**src/rtl/prog_ctr_stack.sv**
```systemverilog
// Fetch-stage program counter with relative branches, absolute jumps, a LIFO
// call/return stack, a halt state and sticky stack overflow/underflow faults.
module prog_ctr_stack #(
    parameter int             W        = 8,
    parameter int             DEPTH    = 4,
    parameter logic [W-1:0]   RESET_PC = '0
) (
    input  logic                         Clk,
    input  logic                         Reset,
    input  logic                         Stall,
    input  logic [2:0]                   Op,
    input  logic                         Zero,
    input  logic                         BrPol,
    input  logic [W-1:0]                 Target,
    output logic [W-1:0]                 PC,
    output logic                         Taken,
    output logic                         Halted,
    output logic [1:0]                   Fault,
    output logic [$clog2(DEPTH+1)-1:0]   Depth
);

    localparam int DW  = $clog2(DEPTH + 1);
    localparam int AW  = (DEPTH > 1) ? $clog2(DEPTH) : 1;
    localparam int STK = 1 << AW;

    localparam logic [0:0] ST_RUN  = 1'b0;
    localparam logic [0:0] ST_HALT = 1'b1;

    localparam logic [2:0] OP_INC  = 3'b000;
    localparam logic [2:0] OP_BRB  = 3'b001;
    localparam logic [2:0] OP_BRF  = 3'b010;
    localparam logic [2:0] OP_JMP  = 3'b011;
    localparam logic [2:0] OP_CALL = 3'b100;
    localparam logic [2:0] OP_RET  = 3'b101;
    localparam logic [2:0] OP_HALT = 3'b110;

    logic [0:0]    r_state;
    logic [W-1:0]  r_pc;
    logic          r_taken;
    logic [1:0]    r_fault;
    logic [DW-1:0] r_depth;
    logic [W-1:0]  r_stack [0:STK-1];

    logic [0:0]    w_state_next;
    logic [W-1:0]  w_pc_next;
    logic          w_taken_next;
    logic [1:0]    w_fault_next;
    logic [DW-1:0] w_depth_next;
    logic          w_push;

    logic [W-1:0]  w_pc_inc;
    logic          w_br_taken;
    logic          w_stack_full;
    logic          w_stack_empty;
    logic [AW-1:0] w_wr_idx;
    logic [AW-1:0] w_top_idx;
    logic [W-1:0]  w_top;

    assign w_pc_inc      = r_pc + 1'b1;
    assign w_br_taken    = (Zero == BrPol);
    assign w_stack_full  = (r_depth == DW'(DEPTH));
    assign w_stack_empty = (r_depth == '0);
    // Modulo-2^AW indexing also yields the right top slot when a power-of-two stack is full.
    assign w_wr_idx      = r_depth[AW-1:0];
    assign w_top_idx     = w_wr_idx - 1'b1;
    assign w_top         = r_stack[w_top_idx];

    always_comb begin
        w_state_next = r_state;
        w_pc_next    = r_pc;
        w_taken_next = 1'b0;
        w_fault_next = r_fault;
        w_depth_next = r_depth;
        w_push       = 1'b0;
        if (!Stall && (r_state == ST_RUN)) begin
            case (Op)
                OP_INC: w_pc_next = w_pc_inc;
                OP_BRB: begin
                    if (w_br_taken) begin
                        w_pc_next    = r_pc - Target;
                        w_taken_next = 1'b1;
                    end else begin
                        w_pc_next = w_pc_inc;
                    end
                end
                OP_BRF: begin
                    if (w_br_taken) begin
                        w_pc_next    = r_pc + Target;
                        w_taken_next = 1'b1;
                    end else begin
                        w_pc_next = w_pc_inc;
                    end
                end
                OP_JMP: begin
                    w_pc_next    = Target;
                    w_taken_next = 1'b1;
                end
                OP_CALL: begin
                    if (w_stack_full) begin
                        w_fault_next[1] = 1'b1;
                        w_state_next    = ST_HALT;
                    end else begin
                        w_push       = 1'b1;
                        w_pc_next    = Target;
                        w_depth_next = r_depth + 1'b1;
                        w_taken_next = 1'b1;
                    end
                end
                OP_RET: begin
                    if (w_stack_empty) begin
                        w_fault_next[0] = 1'b1;
                        w_state_next    = ST_HALT;
                    end else begin
                        w_pc_next    = w_top;
                        w_depth_next = r_depth - 1'b1;
                        w_taken_next = 1'b1;
                    end
                end
                OP_HALT: w_state_next = ST_HALT;
                default: ;
            endcase
        end
    end

    always_ff @(posedge Clk) begin
        if (!Reset) begin
            r_state <= ST_RUN;
            r_pc    <= RESET_PC;
            r_taken <= 1'b0;
            r_fault <= 2'b00;
            r_depth <= '0;
        end else begin
            r_state <= w_state_next;
            r_pc    <= w_pc_next;
            r_taken <= w_taken_next;
            r_fault <= w_fault_next;
            r_depth <= w_depth_next;
        end
    end

    // Stack storage is deliberately left uninitialised by reset.
    always_ff @(posedge Clk) begin
        if (Reset && w_push) begin
            r_stack[w_wr_idx] <= w_pc_inc;
        end
    end

    assign PC     = r_pc;
    assign Taken  = r_taken;
    assign Halted = (r_state == ST_HALT);
    assign Fault  = r_fault;
    assign Depth  = r_depth;

endmodule

```
**config.mk**
```make
export PLATFORM = ihp-sg13g2
export DESIGN_NAME = prog_ctr_stack
export DESIGN_NICKNAME = d
export VERILOG_FILES = /design/src/rtl/prog_ctr_stack.sv
export SDC_FILE = /design/constraint.sdc
export NUM_CORES = 1
export LEC_CHECK = 0
export BUFFER_PORTS_ARGS = -buffer_cell sg13g2_buf_2
export CELL_PAD_IN_SITES_DETAIL_PLACEMENT = 0
export CELL_PAD_IN_SITES_GLOBAL_PLACEMENT = 1
export CORE_ASPECT_RATIO = 1.25
export CORE_MARGIN = 24
export CORE_UTILIZATION = 45
export DETAILED_ROUTE_END_ITERATION = 16
export PLACE_DENSITY = 0.77
export SETUP_SLACK_MARGIN = 0.1
export SLEW_MARGIN = 20
export SYNTH_ARGS = -nofsm -noshare
export SYNTH_HDL_FRONTEND = slang
export SYNTH_SLANG_ARGS = --single-unit
```
**constraint.sdc**
```tcl
create_clock -name Clk -period 2.2 [get_ports Clk]
set_input_delay 0.66 -clock Clk [delete_from_list [all_inputs] [get_ports Clk]]
set_output_delay 0.66 -clock Clk [all_outputs]
set_load 0.02 [all_outputs]
```
**ihp-sg13g2_excerpts/config.mk**
```make
# From ihp-sg13g2/config.mk (excerpt)
# The design's config.mk overrides what is set with ?=.
export DONT_USE_CELLS += \
sg13g2_lgcp_1 \
sg13g2_sighold \
sg13g2_slgcp_1 \
sg13g2_dfrbp_2
export MIN_ROUTING_LAYER    ?= Metal2
export MAX_ROUTING_LAYER    ?= Metal5
```
**ihp-sg13g2_excerpts/tech.lef**
```lef
# From ihp-sg13g2/lef/sg13g2_tech.lef (excerpt)
LAYER Metal2
  TYPE ROUTING ;
  DIRECTION VERTICAL ;
  PITCH 0.48 ;
  WIDTH 0.20 ;
END Metal2
LAYER Metal3
  TYPE ROUTING ;
  DIRECTION HORIZONTAL ;
  PITCH 0.42 ;
  WIDTH 0.20 ;
END Metal3
LAYER Metal4
  TYPE ROUTING ;
  DIRECTION VERTICAL ;
  PITCH 0.48 ;
  WIDTH 0.20 ;
END Metal4
LAYER Metal5
  TYPE ROUTING ;
  DIRECTION HORIZONTAL ;
  PITCH 0.42 ;
  WIDTH 0.20 ;
END Metal5
# From ihp-sg13g2/lef/sg13g2_stdcell.lef (excerpt)
SITE CoreSite
  CLASS CORE ;
  SIZE 0.48 BY 3.78 ;
END CoreSite
```
**ihp-sg13g2_excerpts/setRC.tcl**
```tcl
# From ihp-sg13g2/setRC.tcl (excerpt)
# Resistance in kohm and capacitance in pF, per um of wire. Final timing uses extracted values instead.
set_layer_rc -layer Metal2 -resistance 2.53519E-03 -capacitance 1.69121E-04
set_layer_rc -layer Metal3 -resistance 1.54329E-03 -capacitance 1.82832E-04
set_layer_rc -layer Metal4 -resistance 6.31424E-04 -capacitance 1.66454E-04
set_layer_rc -layer Metal5 -resistance 6.84051E-04 -capacitance 8.57431E-05
set_wire_rc -signal -resistance 2.07259E-03 -capacitance 1.73072E-04
set_wire_rc -clock -resistance 2.48603E-03 -capacitance 1.44812E-04
```
**ihp-sg13g2_excerpts/cells.lib**
```liberty
/* An excerpt, not the whole library; the values are those that the flow read. It holds, for a
   selection of cell families, the type with the most instances after synthesis of run 1. It also
   covers part of the worst setup path after layout of run 1. Some of that path's arcs have their
   delay table, in full. Where several tables fit an arc's edges, the slowest sets its delay; tables
   that set no delay on this path are left out. Further tables are examples, with their first few
   index points only. Other cells, attributes and tables are omitted. */
/* ihp-sg13g2/lib/sg13g2_stdcell_typ_1p20V_25C.lib */
library (sg13g2_stdcell_typ_1p20V_25C) {
  delay_model : table_lookup;
  capacitive_load_unit (1,pf);
  leakage_power_unit : "1pW";
  time_unit : "1ns";
  voltage_unit : "1V";
  nom_temperature : 25;
  nom_voltage : 1.2;
  operating_conditions (sg13g2_stdcell_typ_1p20V_25C) {
    process : 1;
    temperature : 25;
    voltage : 1.2;
  }
  lu_table_template (TIMING_DELAY_7x7ds1) {
    variable_1 : input_net_transition;
    variable_2 : total_output_net_capacitance;
  }
  power_lut_template (passive_POWER_7x1ds1) {
    variable_1 : input_transition_time;
  }
  cell (sg13g2_a221oi_1) {
    area : 14.5152;
    pin (Y) {
      direction : "output";
      function : "!((A1*A2)+(B1*B2)+C1)";
      timing () {
        related_pin : "B2";
        timing_sense : negative_unate;
        timing_type : combinational;
        when : "(A1 * !A2 * B1 * !C1)";
        cell_rise (TIMING_DELAY_7x7ds1) {
          index_1 ("0.0186, 0.0966, 0.174, 0.3294, 0.6408, 1.263, 2.5074");
          index_2 ("0.001, 0.0234, 0.039, 0.0648, 0.108, 0.18, 0.3");
          values ( \
            "0.107336, 0.3069, 0.444153, 0.670791, 1.05023, 1.68157, 2.73412", \
            "0.136267, 0.33759, 0.475176, 0.70241, 1.08132, 1.71433, 2.76564", \
            "0.157489, 0.364341, 0.502094, 0.729024, 1.10886, 1.74051, 2.79396", \
            "0.190059, 0.415989, 0.55627, 0.784059, 1.16386, 1.79589, 2.8489", \
            "0.23475, 0.5061, 0.657984, 0.894278, 1.27707, 1.90975, 2.9628", \
            "0.292029, 0.639331, 0.81966, 1.08393, 1.48967, 2.13348, 3.18669", \
            "0.375875, 0.83052, 1.06028, 1.38107, 1.84952, 2.54799, 3.6347" \
          );
        }
      }
    }
    pin (A1) {
      direction : "input";
      capacitance : 0.00296655;
    }
    pin (A2) {
      direction : "input";
      capacitance : 0.00300247;
    }
    pin (B1) {
      direction : "input";
      capacitance : 0.00292453;
    }
    pin (B2) {
      direction : "input";
      capacitance : 0.00302059;
    }
    pin (C1) {
      direction : "input";
      capacitance : 0.0028559;
    }
  }
  cell (sg13g2_buf_1) {
    area : 7.2576;
    cell_leakage_power : 110.317;
    pin (X) {
      direction : "output";
      function : "A";
    }
    pin (A) {
      direction : "input";
      capacitance : 0.00226339;
    }
  }
  cell (sg13g2_dfrbpq_1) {
    area : 48.9888;
    cell_leakage_power : 510.516;
    pin (Q) {
      direction : "output";
      function : "IQ";
    }
    pin (CLK) {
      direction : "input";
      capacitance : 0.00276968;
      internal_power () {
        rise_power (passive_POWER_7x1ds1) {
          index_1 ("0.0186, 0.0966, 0.174");
          values ( \
            "0.0110468, 0.0106605, 0.0106869" \
          );
        }
      }
    }
    pin (D) {
      direction : "input";
      capacitance : 0.00141962;
    }
    pin (RESET_B) {
      direction : "input";
      capacitance : 0.00508666;
    }
    ff (IQ,IQN) {
      clear : "RESET_B'";
      clocked_on : "CLK";
      next_state : "D";
    }
  }
  cell (sg13g2_nand2_1) {
    area : 7.2576;
    cell_leakage_power : 81.2456;
    pin (Y) {
      direction : "output";
      function : "!(A*B)";
    }
    pin (A) {
      direction : "input";
      capacitance : 0.00288593;
    }
    pin (B) {
      direction : "input";
      capacitance : 0.00297812;
    }
  }
  cell (sg13g2_nand2b_1) {
    area : 9.072;
    pin (Y) {
      direction : "output";
      function : "!(!A_N*B)";
      timing () {
        related_pin : "A_N";
        timing_sense : positive_unate;
        timing_type : combinational;
        cell_fall (TIMING_DELAY_7x7ds1) {
          index_1 ("0.0186, 0.0966, 0.174, 0.3294, 0.6408, 1.263, 2.5074");
          index_2 ("0.001, 0.0234, 0.039, 0.0648, 0.108, 0.18, 0.3");
          values ( \
            "0.0626503, 0.158686, 0.222765, 0.32854, 0.505194, 0.799829, 1.29049", \
            "0.0948581, 0.191487, 0.25572, 0.361616, 0.538731, 0.83314, 1.32399", \
            "0.11484, 0.211766, 0.276001, 0.381948, 0.558875, 0.853438, 1.34449", \
            "0.142651, 0.240671, 0.305152, 0.411212, 0.588038, 0.882696, 1.37386", \
            "0.179495, 0.280579, 0.34457, 0.450354, 0.627321, 0.922105, 1.41301", \
            "0.224471, 0.333789, 0.397423, 0.502937, 0.67897, 0.973889, 1.46451", \
            "0.27708, 0.403655, 0.467955, 0.573956, 0.750569, 1.04411, 1.53455" \
          );
        }
      }
    }
    pin (A_N) {
      direction : "input";
      capacitance : 0.00224218;
    }
    pin (B) {
      direction : "input";
      capacitance : 0.00302537;
    }
  }
  cell (sg13g2_o21ai_1) {
    area : 9.072;
    cell_leakage_power : 126.64;
    pin (Y) {
      direction : "output";
      function : "!((A1+A2)*B1)";
      timing () {
        related_pin : "A1";
        timing_sense : negative_unate;
        timing_type : combinational;
        cell_fall (TIMING_DELAY_7x7ds1) {
          index_1 ("0.0186, 0.0966, 0.174, 0.3294, 0.6408, 1.263, 2.5074");
          index_2 ("0.001, 0.0234, 0.039, 0.0648, 0.108, 0.18, 0.3");
          values ( \
            "0.0463427, 0.141384, 0.206096, 0.312835, 0.491527, 0.788969, 1.28459", \
            "0.0732122, 0.176555, 0.241735, 0.348663, 0.527427, 0.824863, 1.32033", \
            "0.089886, 0.206298, 0.274053, 0.382101, 0.560917, 0.858647, 1.35448", \
            "0.11147, 0.254549, 0.329951, 0.444608, 0.626838, 0.925009, 1.42063", \
            "0.137592, 0.328458, 0.419869, 0.550991, 0.749079, 1.05726, 1.55546", \
            "0.166737, 0.433131, 0.552685, 0.716619, 0.949946, 1.29328, 1.81636", \
            "0.199399, 0.565233, 0.732938, 0.954609, 1.25187, 1.66783, 2.264" \
          );
        }
      }
    }
    pin (A1) {
      direction : "input";
      capacitance : 0.00337155;
    }
    pin (A2) {
      direction : "input";
      capacitance : 0.0033406;
    }
    pin (B1) {
      direction : "input";
      capacitance : 0.00320963;
    }
  }
}
```
## Word level (Yosys, flattened, before mapping)

Memory sizes are Yosys's and may differ from the RTL's.
Index checks and enable logic that the tools add are counted.

- Reduce and logical (&&, ||, !) cells: 15
- Bitwise gates (word level): 1
- Mux-type cells: 19
- Eq/ne operators: 12
- Add/subtract/negate cells: 6

Operator list:

| operator | count |
|---|---|
| 8-bit one-hot mux with 6 select lines | 1 |
| 8-bit two-way mux | 4 |
| 3-bit == test (second input constant) | 4 |
| 4-bit AND reduction | 3 |
| 1-bit two-way mux | 9 |
| 8-bit by 1-bit adder with 8-bit output (second input constant) | 1 |
| 8-bit adder | 1 |
| 2-bit inequality test (second input constant) | 4 |
| 8-bit subtractor | 1 |
| 3-bit by 2-bit == test with 1-bit output (second input constant) | 2 |
| 3-bit zero test | 2 |
| 3-bit two-way mux | 2 |
| 3-bit one-hot mux with 2 select lines | 1 |
| 3-bit AND reduction | 2 |
| 6-bit nonzero test | 1 |
| 1-bit one-hot mux with 4 select lines | 1 |
| 3-bit by 1-bit adder with 3-bit output (second input constant) | 1 |
| 3-bit by 1-bit == test with 1-bit output (second input constant) | 1 |
| 1-bit one-hot mux with 3 select lines | 1 |
| 3-bit nonzero test | 1 |
| 3-bit by 1-bit subtractor with 3-bit output (second input constant) | 1 |
| 1-bit logical AND | 2 |
| 2-bit AND reduction | 1 |
| 2-bit nonzero test | 1 |
| other kinds (5) | 5 |

- Logic and storage cells: 60
- Memories kept: 1
- Output and inout port bits: 15
- Bits of input ports: 16
- Bits in writable memories: 32
- Flip-flop bits (word level): 15

Memories:

| memory | depth | bits a word | rd ports | clocked after memory_dff | write ports | RTL line | RTL |
|---|---|---|---|---|---|---|---|
| r_stack | 4 | 8 | 1 | 0 | 1 | 42 | `logic [W-1:0] r_stack [0:STK-1];` |

## Depth between registers and ports, before layout

Gate-level depths: netlist of run 1.

- Word-level depth: 7
- Gate-level depth with buffers: 10
- Mapped depth without buffers: 7

## Worst setup path after synthesis of run 1

OpenSTA, ideal clock, no wires.

- Path kind: input port to flip-flop
- Start: input port Target[0]
- End: register r_pc[6], in the netlist PC[6]
- Required time: 2.077 ns
- Setup time: 0.123 ns
- Stages on the path: 10
- Arrival: 1.719 ns
- Buffers on the path: 3
- Slack: 0.358 ns
- Path through: buf_2 nor2b_1 a221oi_1 buf_1 o21ai_1 and4_1 buf_1 a21o_1 and4_1 a21oi_1

- Cells in the longest elaborated chain, start to end: 3
- Elaborated cells between the ends (all ways): 5
- Classes of those cells: 2 x add/sub; 3 x mux

RTL lines:

| item | RTL line | RTL |
|---|---|---|
| start, declared | 14 | `input logic [W-1:0] Target,` |
| 8-bit adder / 8-bit subtractor (equally long branches) | 88, 80 |  |
| 8-bit two-way mux, on equally long branches | 87, 79 |  |
| 8-bit one-hot mux with 6 select lines (*) | 76 | `case (Op)` |
| end signal, assigned | 134 | `r_pc <= w_pc_next;` |
| end, declared | 38 | `logic [W-1:0] r_pc;` |

Mark *: on every way between the ends. The rest lies on a longest branch, timed or not.
A chain may end at the register's enable or synchronous reset.

## Worst setup path after layout of run 1

- Start: input port Target[1]
- End: register r_pc[5], in the netlist PC[5]

Same word-level chain as after synthesis.

## The excerpt's cells in the synthesized netlist of run 1

Cells by type:

| cell type | count | area (um^2) |
|---|---|---|
| o21ai_1 | 86 | 780.2 |
| nand2_1 | 59 | 428.2 |
| dfrbpq_1 | 47 | 2302.5 |
| buf_1 | 37 | 268.5 |
| a221oi_1 | 13 | 188.7 |
| nand2b_1 | 9 | 81.6 |
| types not in the excerpt (28) | 203 | 2244.3 |
| all cells | 454 | 6294.0 |

## Slew, load and delay along the final worst setup path of run 1

With extracted wires. A load is pins plus wire; the timer also models wire resistance, so a delay can differ from the table's value at that load.

- Path kind: input port to flip-flop
- Input arrival: 0.6600 ns

Arcs:

| cell type | timing arc | transitions | wire delay to the input (ns) | input transition (ns) | load capacitance (pF) | arc delay (ns) |
|---|---|---|---|---|---|---|
| buf_2 | A -> X | fall -> fall | 0.0001 | 0.0002 | 0.0248 | 0.0841 |
| nand2b_1 | A_N -> Y | fall -> fall | 0.0003 | 0.0493 | 0.0110 | 0.1181 |
| a221oi_1 | B2 -> Y | fall -> rise | 0.0000 | 0.0867 | 0.0266 | 0.3618 |
| o21ai_1 | A1 -> Y | rise -> fall | 0.0005 | 0.3842 | 0.0202 | 0.2456 |
| o21ai_1 | A2 -> Y | fall -> rise | 0.0004 | 0.1827 | 0.0075 | 0.1622 |
| a21oi_1 | A2 -> Y | rise -> fall | 0.0001 | 0.1271 | 0.0048 | 0.0985 |
| o21ai_1 | A2 -> Y | fall -> rise | 0.0001 | 0.0600 | 0.0036 | 0.0930 |
| nand3_1 | C -> Y | rise -> fall | 0.0000 | 0.0767 | 0.0051 | 0.1017 |

- Arrival: 1.9267 ns
- Required time: 2.3112 ns
- Slack: 0.3845 ns

==> impl_metrics.tcl, run 1 <==
set metrics [dict create \
    status "finished clean" \
    yosysWarningCount 1 \
    drtAntennaViolNets 0 \
    fmax_mhz 550.8 \
    rows 34 \
    fin_crit_ns 1.815 \
    io_buffers 30 \
    ys_ff_latch 47 \
    worst_pin_slew_ns 0.4147 \
    hold_viol 0 \
    drc 0 \
    slew_viol_final 0 \
    period_share 0.8252 \
    clk_latency_ns 0.23 \
    path_cells "buf_2 > nand2b_1 > a221oi_1 > o21ai_1 > o21ai_1 > a21oi_1 > o21ai_1 > nand3_1" \
    cts.sinks 47 \
    fillers 843 \
    instances_no_fill 541 \
    gr-total-overflow 0 \
    tns_ns 0 \
    die_area_um2 27720 \
    totalWireLength_mm 12.82 \
    rsz0062_at_grt "no" \
    p_int_mw 1.498 \
    area_growth_pct 11.76 \
    finalClockSkew_ns 0.009559 \
    ios 31 \
    placed_area_um2 6898 \
    taps 0 \
    die_h_um 180.2 \
    swShare 0.2228 \
    max_stage_delay_ns 0.36 \
    drive_gt1_frac 0.08688 \
    p_sw_uw 429.5 \
    antenna_found_initial 0 \
    dp_hpwl_mm 10.41 \
    ir_drop_mv 5.599 \
    die_w_um 153.8 \
    power_frac_comb 0.175 \
    drv_cap 0 \
    clkSlewWorstSetupHoldPaths_ns 0.05 \
    clock_path_buffers 2 \
    n_antenna_cell 0 \
    hold_buffers 0 \
    p_seq_frac 0.644 \
    relSlewSlack 0.8346 \
    netlist_area_um2 6294 \
    dp.cells 531 \
    wire_per_inst_um 23.69 \
    syn_area_per_cell_um2 13.86 \
    p_clk_frac 0.180 \
    final_util 0.5183 \
    synth_ff_type "dfrbpq_1" \
    drv_fanout 0 \
    cts_buffers 9 \
    drtPass1Iterations 4 \
    grt_usage 0.06364 \
    core_area_um2 13570 \
    power_mw 1.928 \
    cts_setup_buffers 0 \
    crit_fanout 6 \
    cts_tree "built" \
    grt_pass1_vias 3199 \
    grt_max_degree 9 \
    critPathRequiredTime_ns 2.31 \
    p_per_area_nw_per_um2 274.1 \
    final_nets 558 \
    cp-start-kind "input pin" \
    ys_types 34 \
    cts_root_buffer "buf_4" \
    drtIter0Drc 249 \
    via_count 3343 \
    start_util 0.4638 \
    cts-resized-gates 0 \
    avgViaCountPerCell 6.179 \
    place.gp.congestion 0.4728 \
    critPathCaptureType "flip-flop" \
    synthCells 454 \
    crit_slowest_cell "a221oi_1" \
    cpMostUsedCell "o21ai_1" \
    htreeDepth 3 \
    leakagePower_nw 425.4 \
    setup_viol 0 \
    synth_seq_area_share 0.3658 \
    grt_pass1_wl_mm 20.63 \
    fin_area_um2 7034 \
    arrival_ns 1.93 \
    hold_path.class "flip-flop to flip-flop" \
    crit_type "input pin to flip-flop" \
]
==> cell usage in the layout (no fill, tap or decap), types with 3 or more instances in the layout <==
cell type | Yosys | layout
nor2_1 | 23 | 23
dfrbpq_1 | 47 | 47
buf_1 | 37 | 40
a221oi_1 | 13 | 13
buf_4 | 2 | 10
nand2b_1 | 9 | 9
nand3_1 | 7 | 7
inv_1 | 18 | 19
o21ai_1 | 86 | 86
mux4_1 | 8 | 8
a22oi_1 | 3 | 3
mux2_1 | 4 | 4
xnor2_1 | 15 | 15
or4_1 | 3 | 3
a21o_1 | 7 | 7
xor2_1 | 3 | 3
nor2b_1 | 12 | 12
nand4_1 | 8 | 8
nand2_1 | 59 | 59
tiehi | 1 | 47
and2_1 | 16 | 16
nor3_1 | 17 | 17
and3_1 | 4 | 4
buf_2 | 4 | 33
or2_1 | 6 | 6
a21oi_1 | 31 | 31
==> synth_stat cells, types with 12 or more instances <==
cell type	count	share of area
dfrbpq_1	47	0.37
and2_1	16	0.023
a221oi_1	13	0.030
nor2b_1	12	0.017
buf_1	37	0.043
xnor2_1	15	0.035
nand2_1	59	0.068
o21ai_1	86	0.12
a21oi_1	31	0.045
inv_1	18	0.016
nor2_1	23	0.027
nor3_1	17	0.025
==> kinds of logic after synthesis <==
family | after synthesis | synth area share
simple gates | 173 | 0.2390
compound gates | 141 | 0.2202
buf+inv | 62 | 0.07236
flops | 47 | 0.3658
xor+xnor | 18 | 0.04151
mux | 12 | 0.05996
other cells | 1 | 0.001153
==> per-layer routing <==
layer,wire length (um),track usage,part of all wire,vias to the layer above
Metal5,0,0,0,-
Metal4,605,0,0.047,0
Metal3,5112,0.08861,0.40,79
Metal2,7100,0.1753,0.55,1505
Metal1,-,-,-,1759
==> state kept, by name (all words and copies together) (netlist names) <==
name,flops
Halted,1
Depth,3
Fault,2
PC,8
Taken,1
r_stack,32
==> worst max-delay path, delay by kind of cell <==
kind,cells,cell delay [ns]
and+or+nand+nor,2,0.22
buffers and inverters,1,0.08
AOI/OAI and AO/OA,5,0.96
==> stage by stage <==
stage | hold WS, ns | setup slack [ns]
after detailed placement | 0.2767 | 0.1542
after global placement | 0.2709 | 0.1706
final | 0.2856 | 0.3845
after global routing | 0.3092 | 0.2840
after CTS | 0.2900 | 0.4065
after floorplan | 0.2622 | 0.3582
==> cell type report <==
class | count | area (um^2) | area share
multi-input cells | 344 | 3529 | 0.5017
flip-flops and latches | 47 | 2302 | 0.3273
repair buffers | 75 | 627.8 | 0.08924
tie cells | 47 | 341.1 | 0.04849
clock buffers | 9 | 130.6 | 0.01857
inverters | 18 | 97.98 | 0.01393
clock inverters | 1 | 5.443 | 0.0007738
==> power groups by stage <==
stage	clock network [mW]	registers, mW	logic, mW
final	0.347	1.24	0.338
after global routing	0.394	1.25	0.379
after CTS	0.362	1.24	0.338
after detailed placement	0	1.26	0.337
after global placement	0	1.26	0.332
after floorplan	0	1.26	0.244
==> final timing paths <==
| check | to | cells after the start | startpoint | slack (ns) |
|---|---|---|---|---|
| min | Fault[1]$_SDFFE_PN0P_ | 2 | Fault[1]$_SDFFE_PN0P_ | 0.29 |
| max reg2reg | PC[5]$_SDFFE_PN0P_ | 8 | PC[2]$_SDFFE_PN0P_ | 0.46 |
| max | PC[5]$_SDFFE_PN0P_ | 8 | Target[1] | 0.38 |
| min reg2reg | Fault[1]$_SDFFE_PN0P_ | 2 | Fault[1]$_SDFFE_PN0P_ | 0.29 |
(Power assumes the default switching activity.)
==> run 2: changes to the inputs <==
- CORE_UTILIZATION: 45 -> 43
- clock period: 2.2 -> 1.5 ns (I/O delays scaled with it)
==> run 2 against run 1 <==
Against the previous run:
- via count increased by 9.1%
- combinational power increased by 72%
- worst setup slack got worse by 0.34 ns
- global-route usage increased by 0.36 points
- flip-flop and latch count unchanged
- largest power group unchanged
==> impl_metrics.tcl, run 2 (synthesis gave the netlist of run 1 again) <==
set metrics [dict create \
    worst_pin_slew_ns 0.2895 \
    taps 0 \
    n_antenna_cell 0 \
    fin_crit_ns 1.454 \
    hold_viol 0 \
    critPathCaptureType "flip-flop" \
    critPathRequiredTime_ns 1.61 \
    ios 31 \
    cts_root_buffer "buf_4" \
    area_growth_pct 23.38 \
    drv_cap 0 \
    relSlewSlack 0.8846 \
    final_common_cell "o21ai_1" \
    grt_usage 0.06724 \
    via_count 3647 \
    fillers 855 \
    grt_max_degree 9 \
    avgViaCountPerCell 6.008 \
    drtPass1Iterations 4 \
    p_per_area_nw_per_um2 376.5 \
    hold_buffers 0 \
    largest_register_ffs 32 \
    placed_area_um2 7521 \
    drc 0 \
    cp-start-kind "flip-flop" \
    grt_pass1_wl_mm 22.27 \
    wl_metal2_mm 7.964 \
    drtIter0Drc 218 \
    rrSetupSlack_ns 0.05 \
    place.gp.congestion 0.4962 \
    ir_drop_mv 5.444 \
    instances_no_fill 607 \
    rows 35 \
    clock_path_buffers 2 \
    start_util 0.4405 \
    die_h_um 183.3 \
    drive_gt1_frac 0.1516 \
    die_area_um2 28630 \
    gr-total-overflow 0 \
    wl_metal3_mm 5.111 \
    status "finished clean" \
    power_mw 2.924 \
    clkSlewWorstSetupHoldPaths_ns 0.06 \
    slew_viol_final 0 \
    fin_area_um2 7766 \
    period_share 0.9692 \
    finalClockSkew_ns 0.01285 \
    dp_hpwl_mm 11.10 \
    drtAntennaViolNets 0 \
    wl_metal4_um 718 \
    leakagePower_nw 436.8 \
    core_area_um2 14290 \
    fmax_mhz 687.8 \
    clk_latency_ns 0.24 \
    crit_fanout 4 \
    top_register "r_stack" \
    final_nets 624 \
    cts.sinks 47 \
    grt_pass1_vias 3545 \
    setup_viol 0 \
    hold_path.class "flip-flop to flip-flop" \
    crit_type "flip-flop to flip-flop" \
    cts_buffers 9 \
    arrival_ns 1.57 \
    wire_per_inst_um 22.78 \
    antenna_found_initial 0 \
    drv_fanout 0 \
    dp.cells 593 \
    rsz0062_at_grt "yes" \
    htreeDepth 3 \
    cts_tree "built" \
    io_buffers 30 \
    final_cell_mix "o21ai_1 (86), buf_1 (77), nand2_1 (58)" \
    die_w_um 156.2 \
    totalWireLength_mm 13.83 \
]
[run 2: per-stage QoR]
step,setup TNS [ns],util,setup slack (ns),hold slack [ns]
floorplan,-0.1475,-,-0.1181,0.2622
global placement,-0.9710,0.5263,-0.1553,0.2713
detailed placement,-1.587,0.5263,-0.1877,0.2781
CTS,0,0.5370,0.07214,0.2909
global route,-0.1183,0.5435,-0.06578,0.3071
finish,0,0.5435,0.04615,0.2881
[run 2: path summary, 6_finish.rpt]
kind | startpoint | to | depth (start not counted)
max | PC[2]$_SDFFE_PN0P_ | PC[7]$_SDFFE_PN0P_ | 9
min | r_stack[0][2]$_DFFE_PP_ | r_stack[0][2]$_DFFE_PP_ | 2
max reg2reg | PC[2]$_SDFFE_PN0P_ | PC[7]$_SDFFE_PN0P_ | 9
min reg2reg | r_stack[0][2]$_DFFE_PP_ | r_stack[0][2]$_DFFE_PP_ | 2
[run 2: layout make-up]
cell class / count / area (um^2) / area share
clock buffers: 9 / 130.6 / 0.01682
clock inverters: 1 / 5.443 / 0.0007009
inverters: 18 / 97.98 / 0.01262
multi-input cells: 344 / 3587 / 0.4619
flip-flops and latches: 47 / 2310 / 0.2974
tie cells: 47 / 341.1 / 0.04393
repair buffers: 141 / 1294 / 0.1666
[run 2: worst max-delay path, cell delays in order, from the launching register on]
cell and delay, ns:
dfrbpq_2 0.21, nand4_1 0.17, buf_4 0.13, or3_1 0.14
a221oi_1 0.16, buf_2 0.13, nor3_2 0.04, a21o_1 0.12
or4_1 0.20, o21ai_1 0.04
[run 2: per-layer routing]
| layer | share of wire | GRT usage |
|---|---|---|
| Metal2 | 0.58 | 0.1918 |
| Metal3 | 0.37 | 0.08797 |
| Metal4 | 0.052 | 0.0004748 |
| Metal5 | 0.0025 | 0 |
[run 2: repair_timing]
item / CTS / global route
endpoints found under the setup margin: 2 / 10
resized for setup: 5 / 15
setup buffers: 1 / 3
cloned: 0 / 0
pin swaps: 7 / 17
[run 2: where the power goes]
group | total, mW | switching (mW) | internal (mW)
registers | 1.82 | 0.0315 | 1.79
clock network | 0.517 | 0.293 | 0.223
logic | 0.583 | 0.340 | 0.242
total | 2.92 | 0.665 | 2.26
==> run 3: changes to the inputs <==
- CORE_UTILIZATION: 43 -> 45
- SLEW_MARGIN: 20 -> not set
- clock period: 1.5 -> 1.6 ns (I/O delays scaled with it)
==> run 3 against run 2 <==
Against the previous run:
- final cell count is 1.2% lower
- clock power is 8.3% lower
- clock-buffer cell count stayed put
- die area is 3.2% lower
- cell area is 1.7% lower
- worst setup slack better by 0.072 ns
- largest cell class unchanged
- combinational power is 6.9% lower
- wire length is 0.49% higher
- first-iteration DRC count is 24% higher
- critical endpoint unchanged
- worst hold slack worse by 0.0017 ns
==> impl_metrics.tcl, run 3 (synthesis gave the netlist of run 1 again) <==
set metrics [dict create \
    status "finished clean" \
    ir_drop_mv 6.327 \
    p_sw_uw 611.9 \
    drtAntennaViolNets 0 \
    htreeDepth 3 \
    drive_gt1_frac 0.1450 \
    taps 0 \
    grt_usage 0.06833 \
    power_mw 2.727 \
    drtIter0Drc 270 \
    worst_pin_slew_ns 0.2619 \
    gr-total-overflow 0 \
    largest_register_ffs 32 \
    clkSlewWorstSetupHoldPaths_ns 0.05 \
    dp_hpwl_mm 11.29 \
    start_util 0.4638 \
    p_seq_frac 0.627 \
    grt_max_degree 9 \
    relSlewSlack 0.8955 \
    metal3_usage 0.09541 \
    cp-start-kind "input pin" \
    cts_buffers 9 \
    finalClockSkew_ns 0.01041 \
    fin_crit_ns 1.482 \
    fillers 803 \
    via_count 3623 \
    top_register "r_stack" \
    final_common_cell "o21ai_1" \
    crit_fanout 4 \
    area_growth_pct 21.30 \
    drv_fanout 0 \
    avgViaCountPerCell 6.038 \
    cts_root_buffer "buf_4" \
    critPathCaptureType "flip-flop" \
    grt_pass1_wl_mm 22.10 \
    clk_latency_ns 0.23 \
    leakagePower_nw 398.5 \
    swShare 0.2244 \
    rsz0062_at_grt "yes" \
    critPathRequiredTime_ns 1.71 \
    drv_cap 0 \
    cts.sinks 47 \
    die_w_um 153.8 \
    dp.cells 580 \
    arrival_ns 1.59 \
    p_clk_frac 0.174 \
    slew_viol_final 0 \
    totalWireLength_mm 13.90 \
    hold_path.class "flip-flop to flip-flop" \
    die_h_um 180.2 \
    n_antenna_cell 0 \
    p_per_area_nw_per_um2 357.2 \
    crit_type "input pin to flip-flop" \
    clock_path_buffers 2 \
    hold_viol 0 \
    drtPass1Iterations 4 \
    wire_per_inst_um 23.16 \
    p_int_mw 2.115 \
    core_area_um2 13570 \
    place.gp.congestion 0.4955 \
    final_util 0.5626 \
    final_nets 617 \
    instances_no_fill 600 \
    grt_use_metal4 0.002250 \
    setup_viol 0 \
    drc 0 \
    period_share 0.9265 \
    power_frac_comb 0.199 \
    die_area_um2 27720 \
    fmax_mhz 674.6 \
    busiest_layer "Metal2" \
    antenna_found_initial 0 \
    io_buffers 30 \
    final_cell_mix "o21ai_1 (86), buf_1 (69), nand2_1 (59)" \
    ios 31 \
    rows 34 \
    metal2_usage 0.1856 \
    grt_pass1_vias 3533 \
    cts_tree "built" \
]
-- run 3: changes by cell type in the layout (fill, tap and decap cells not counted), sizes merged --
cell	before	now
buf	150	143
-- run 3: power by group through the flow --
| stage | combinational [mW] | sequential [mW] | clock, mW |
|---|---|---|---|
| finish | 0.543 | 1.71 | 0.474 |
| CTS | 0.520 | 1.71 | 0.490 |
| floorplan | 0.338 | 1.73 | 0 |
| detailed placement | 0.516 | 1.73 | 0 |
| global placement | 0.509 | 1.73 | 0 |
| global route | 0.603 | 1.71 | 0.541 |
-- run 3: final timing paths --
kind | slack (ns) | depth (start not counted) | to | start
hold reg to reg | 0.29 | 2 | r_stack[0][0]$_DFFE_PP_ | r_stack[0][0]$_DFFE_PP_
setup / recovery | 0.12 | 9 | PC[7]$_SDFFE_PN0P_ | BrPol
hold / removal | 0.29 | 2 | r_stack[0][0]$_DFFE_PP_ | r_stack[0][0]$_DFFE_PP_
setup reg to reg | 0.15 | 11 | PC[7]$_SDFFE_PN0P_ | PC[1]$_SDFFE_PN0P_
-- run 3: critical path, cell delays in order --
cell      delay [ns]
buf_2           0.07
xor2_1          0.19
o21ai_1         0.11
a221oi_1        0.19
buf_2           0.15
nor3_2          0.04
a21o_1          0.12
or4_1           0.21
o21ai_1         0.04
-- run 3: area by class of cell --
| cell class | count | area, um^2 | share of cell area |
|---|---|---|---|
| Clock buffer | 9 | 130.6 | 0.01711 |
| Timing Repair Buffer | 134 | 1192 | 0.1561 |
| Multi-Input combinational cell | 344 | 3556 | 0.4658 |
| Clock inverter | 1 | 5.443 | 0.0007129 |
| Sequential cell | 47 | 2310 | 0.3025 |
| Inverter | 18 | 99.79 | 0.01307 |
| Tie cell | 47 | 341.1 | 0.04468 |
-- run 3: what timing repair did --
action	CTS	global route
setup buffers	1	9
resized for setup	3	15
pin swaps	2	18
setup endpoints to repair	3	7
hold buffers	0	0
-- run 3: metal layers --
metal	up-vias	wire length [um]
Metal1	1872	-
Metal2	1623	7678
Metal3	128	5355
Metal4	0	863
Metal5	-	0
-- run 3: stage by stage --
step,instance area [um^2],setup WS [ns],setup TNS (ns),hold WS (ns)
final,7635,0.1177,0,0.2864
after global routing,7635,0.05615,0,0.3055
after CTS,7519,0.1085,0,0.2891
after detailed placement,7368,-0.1137,-0.3353,0.2753
after global placement,7368,-0.1028,-0.2222,0.2721
after floorplan,6641,-0.04810,-0.06957,0.2622
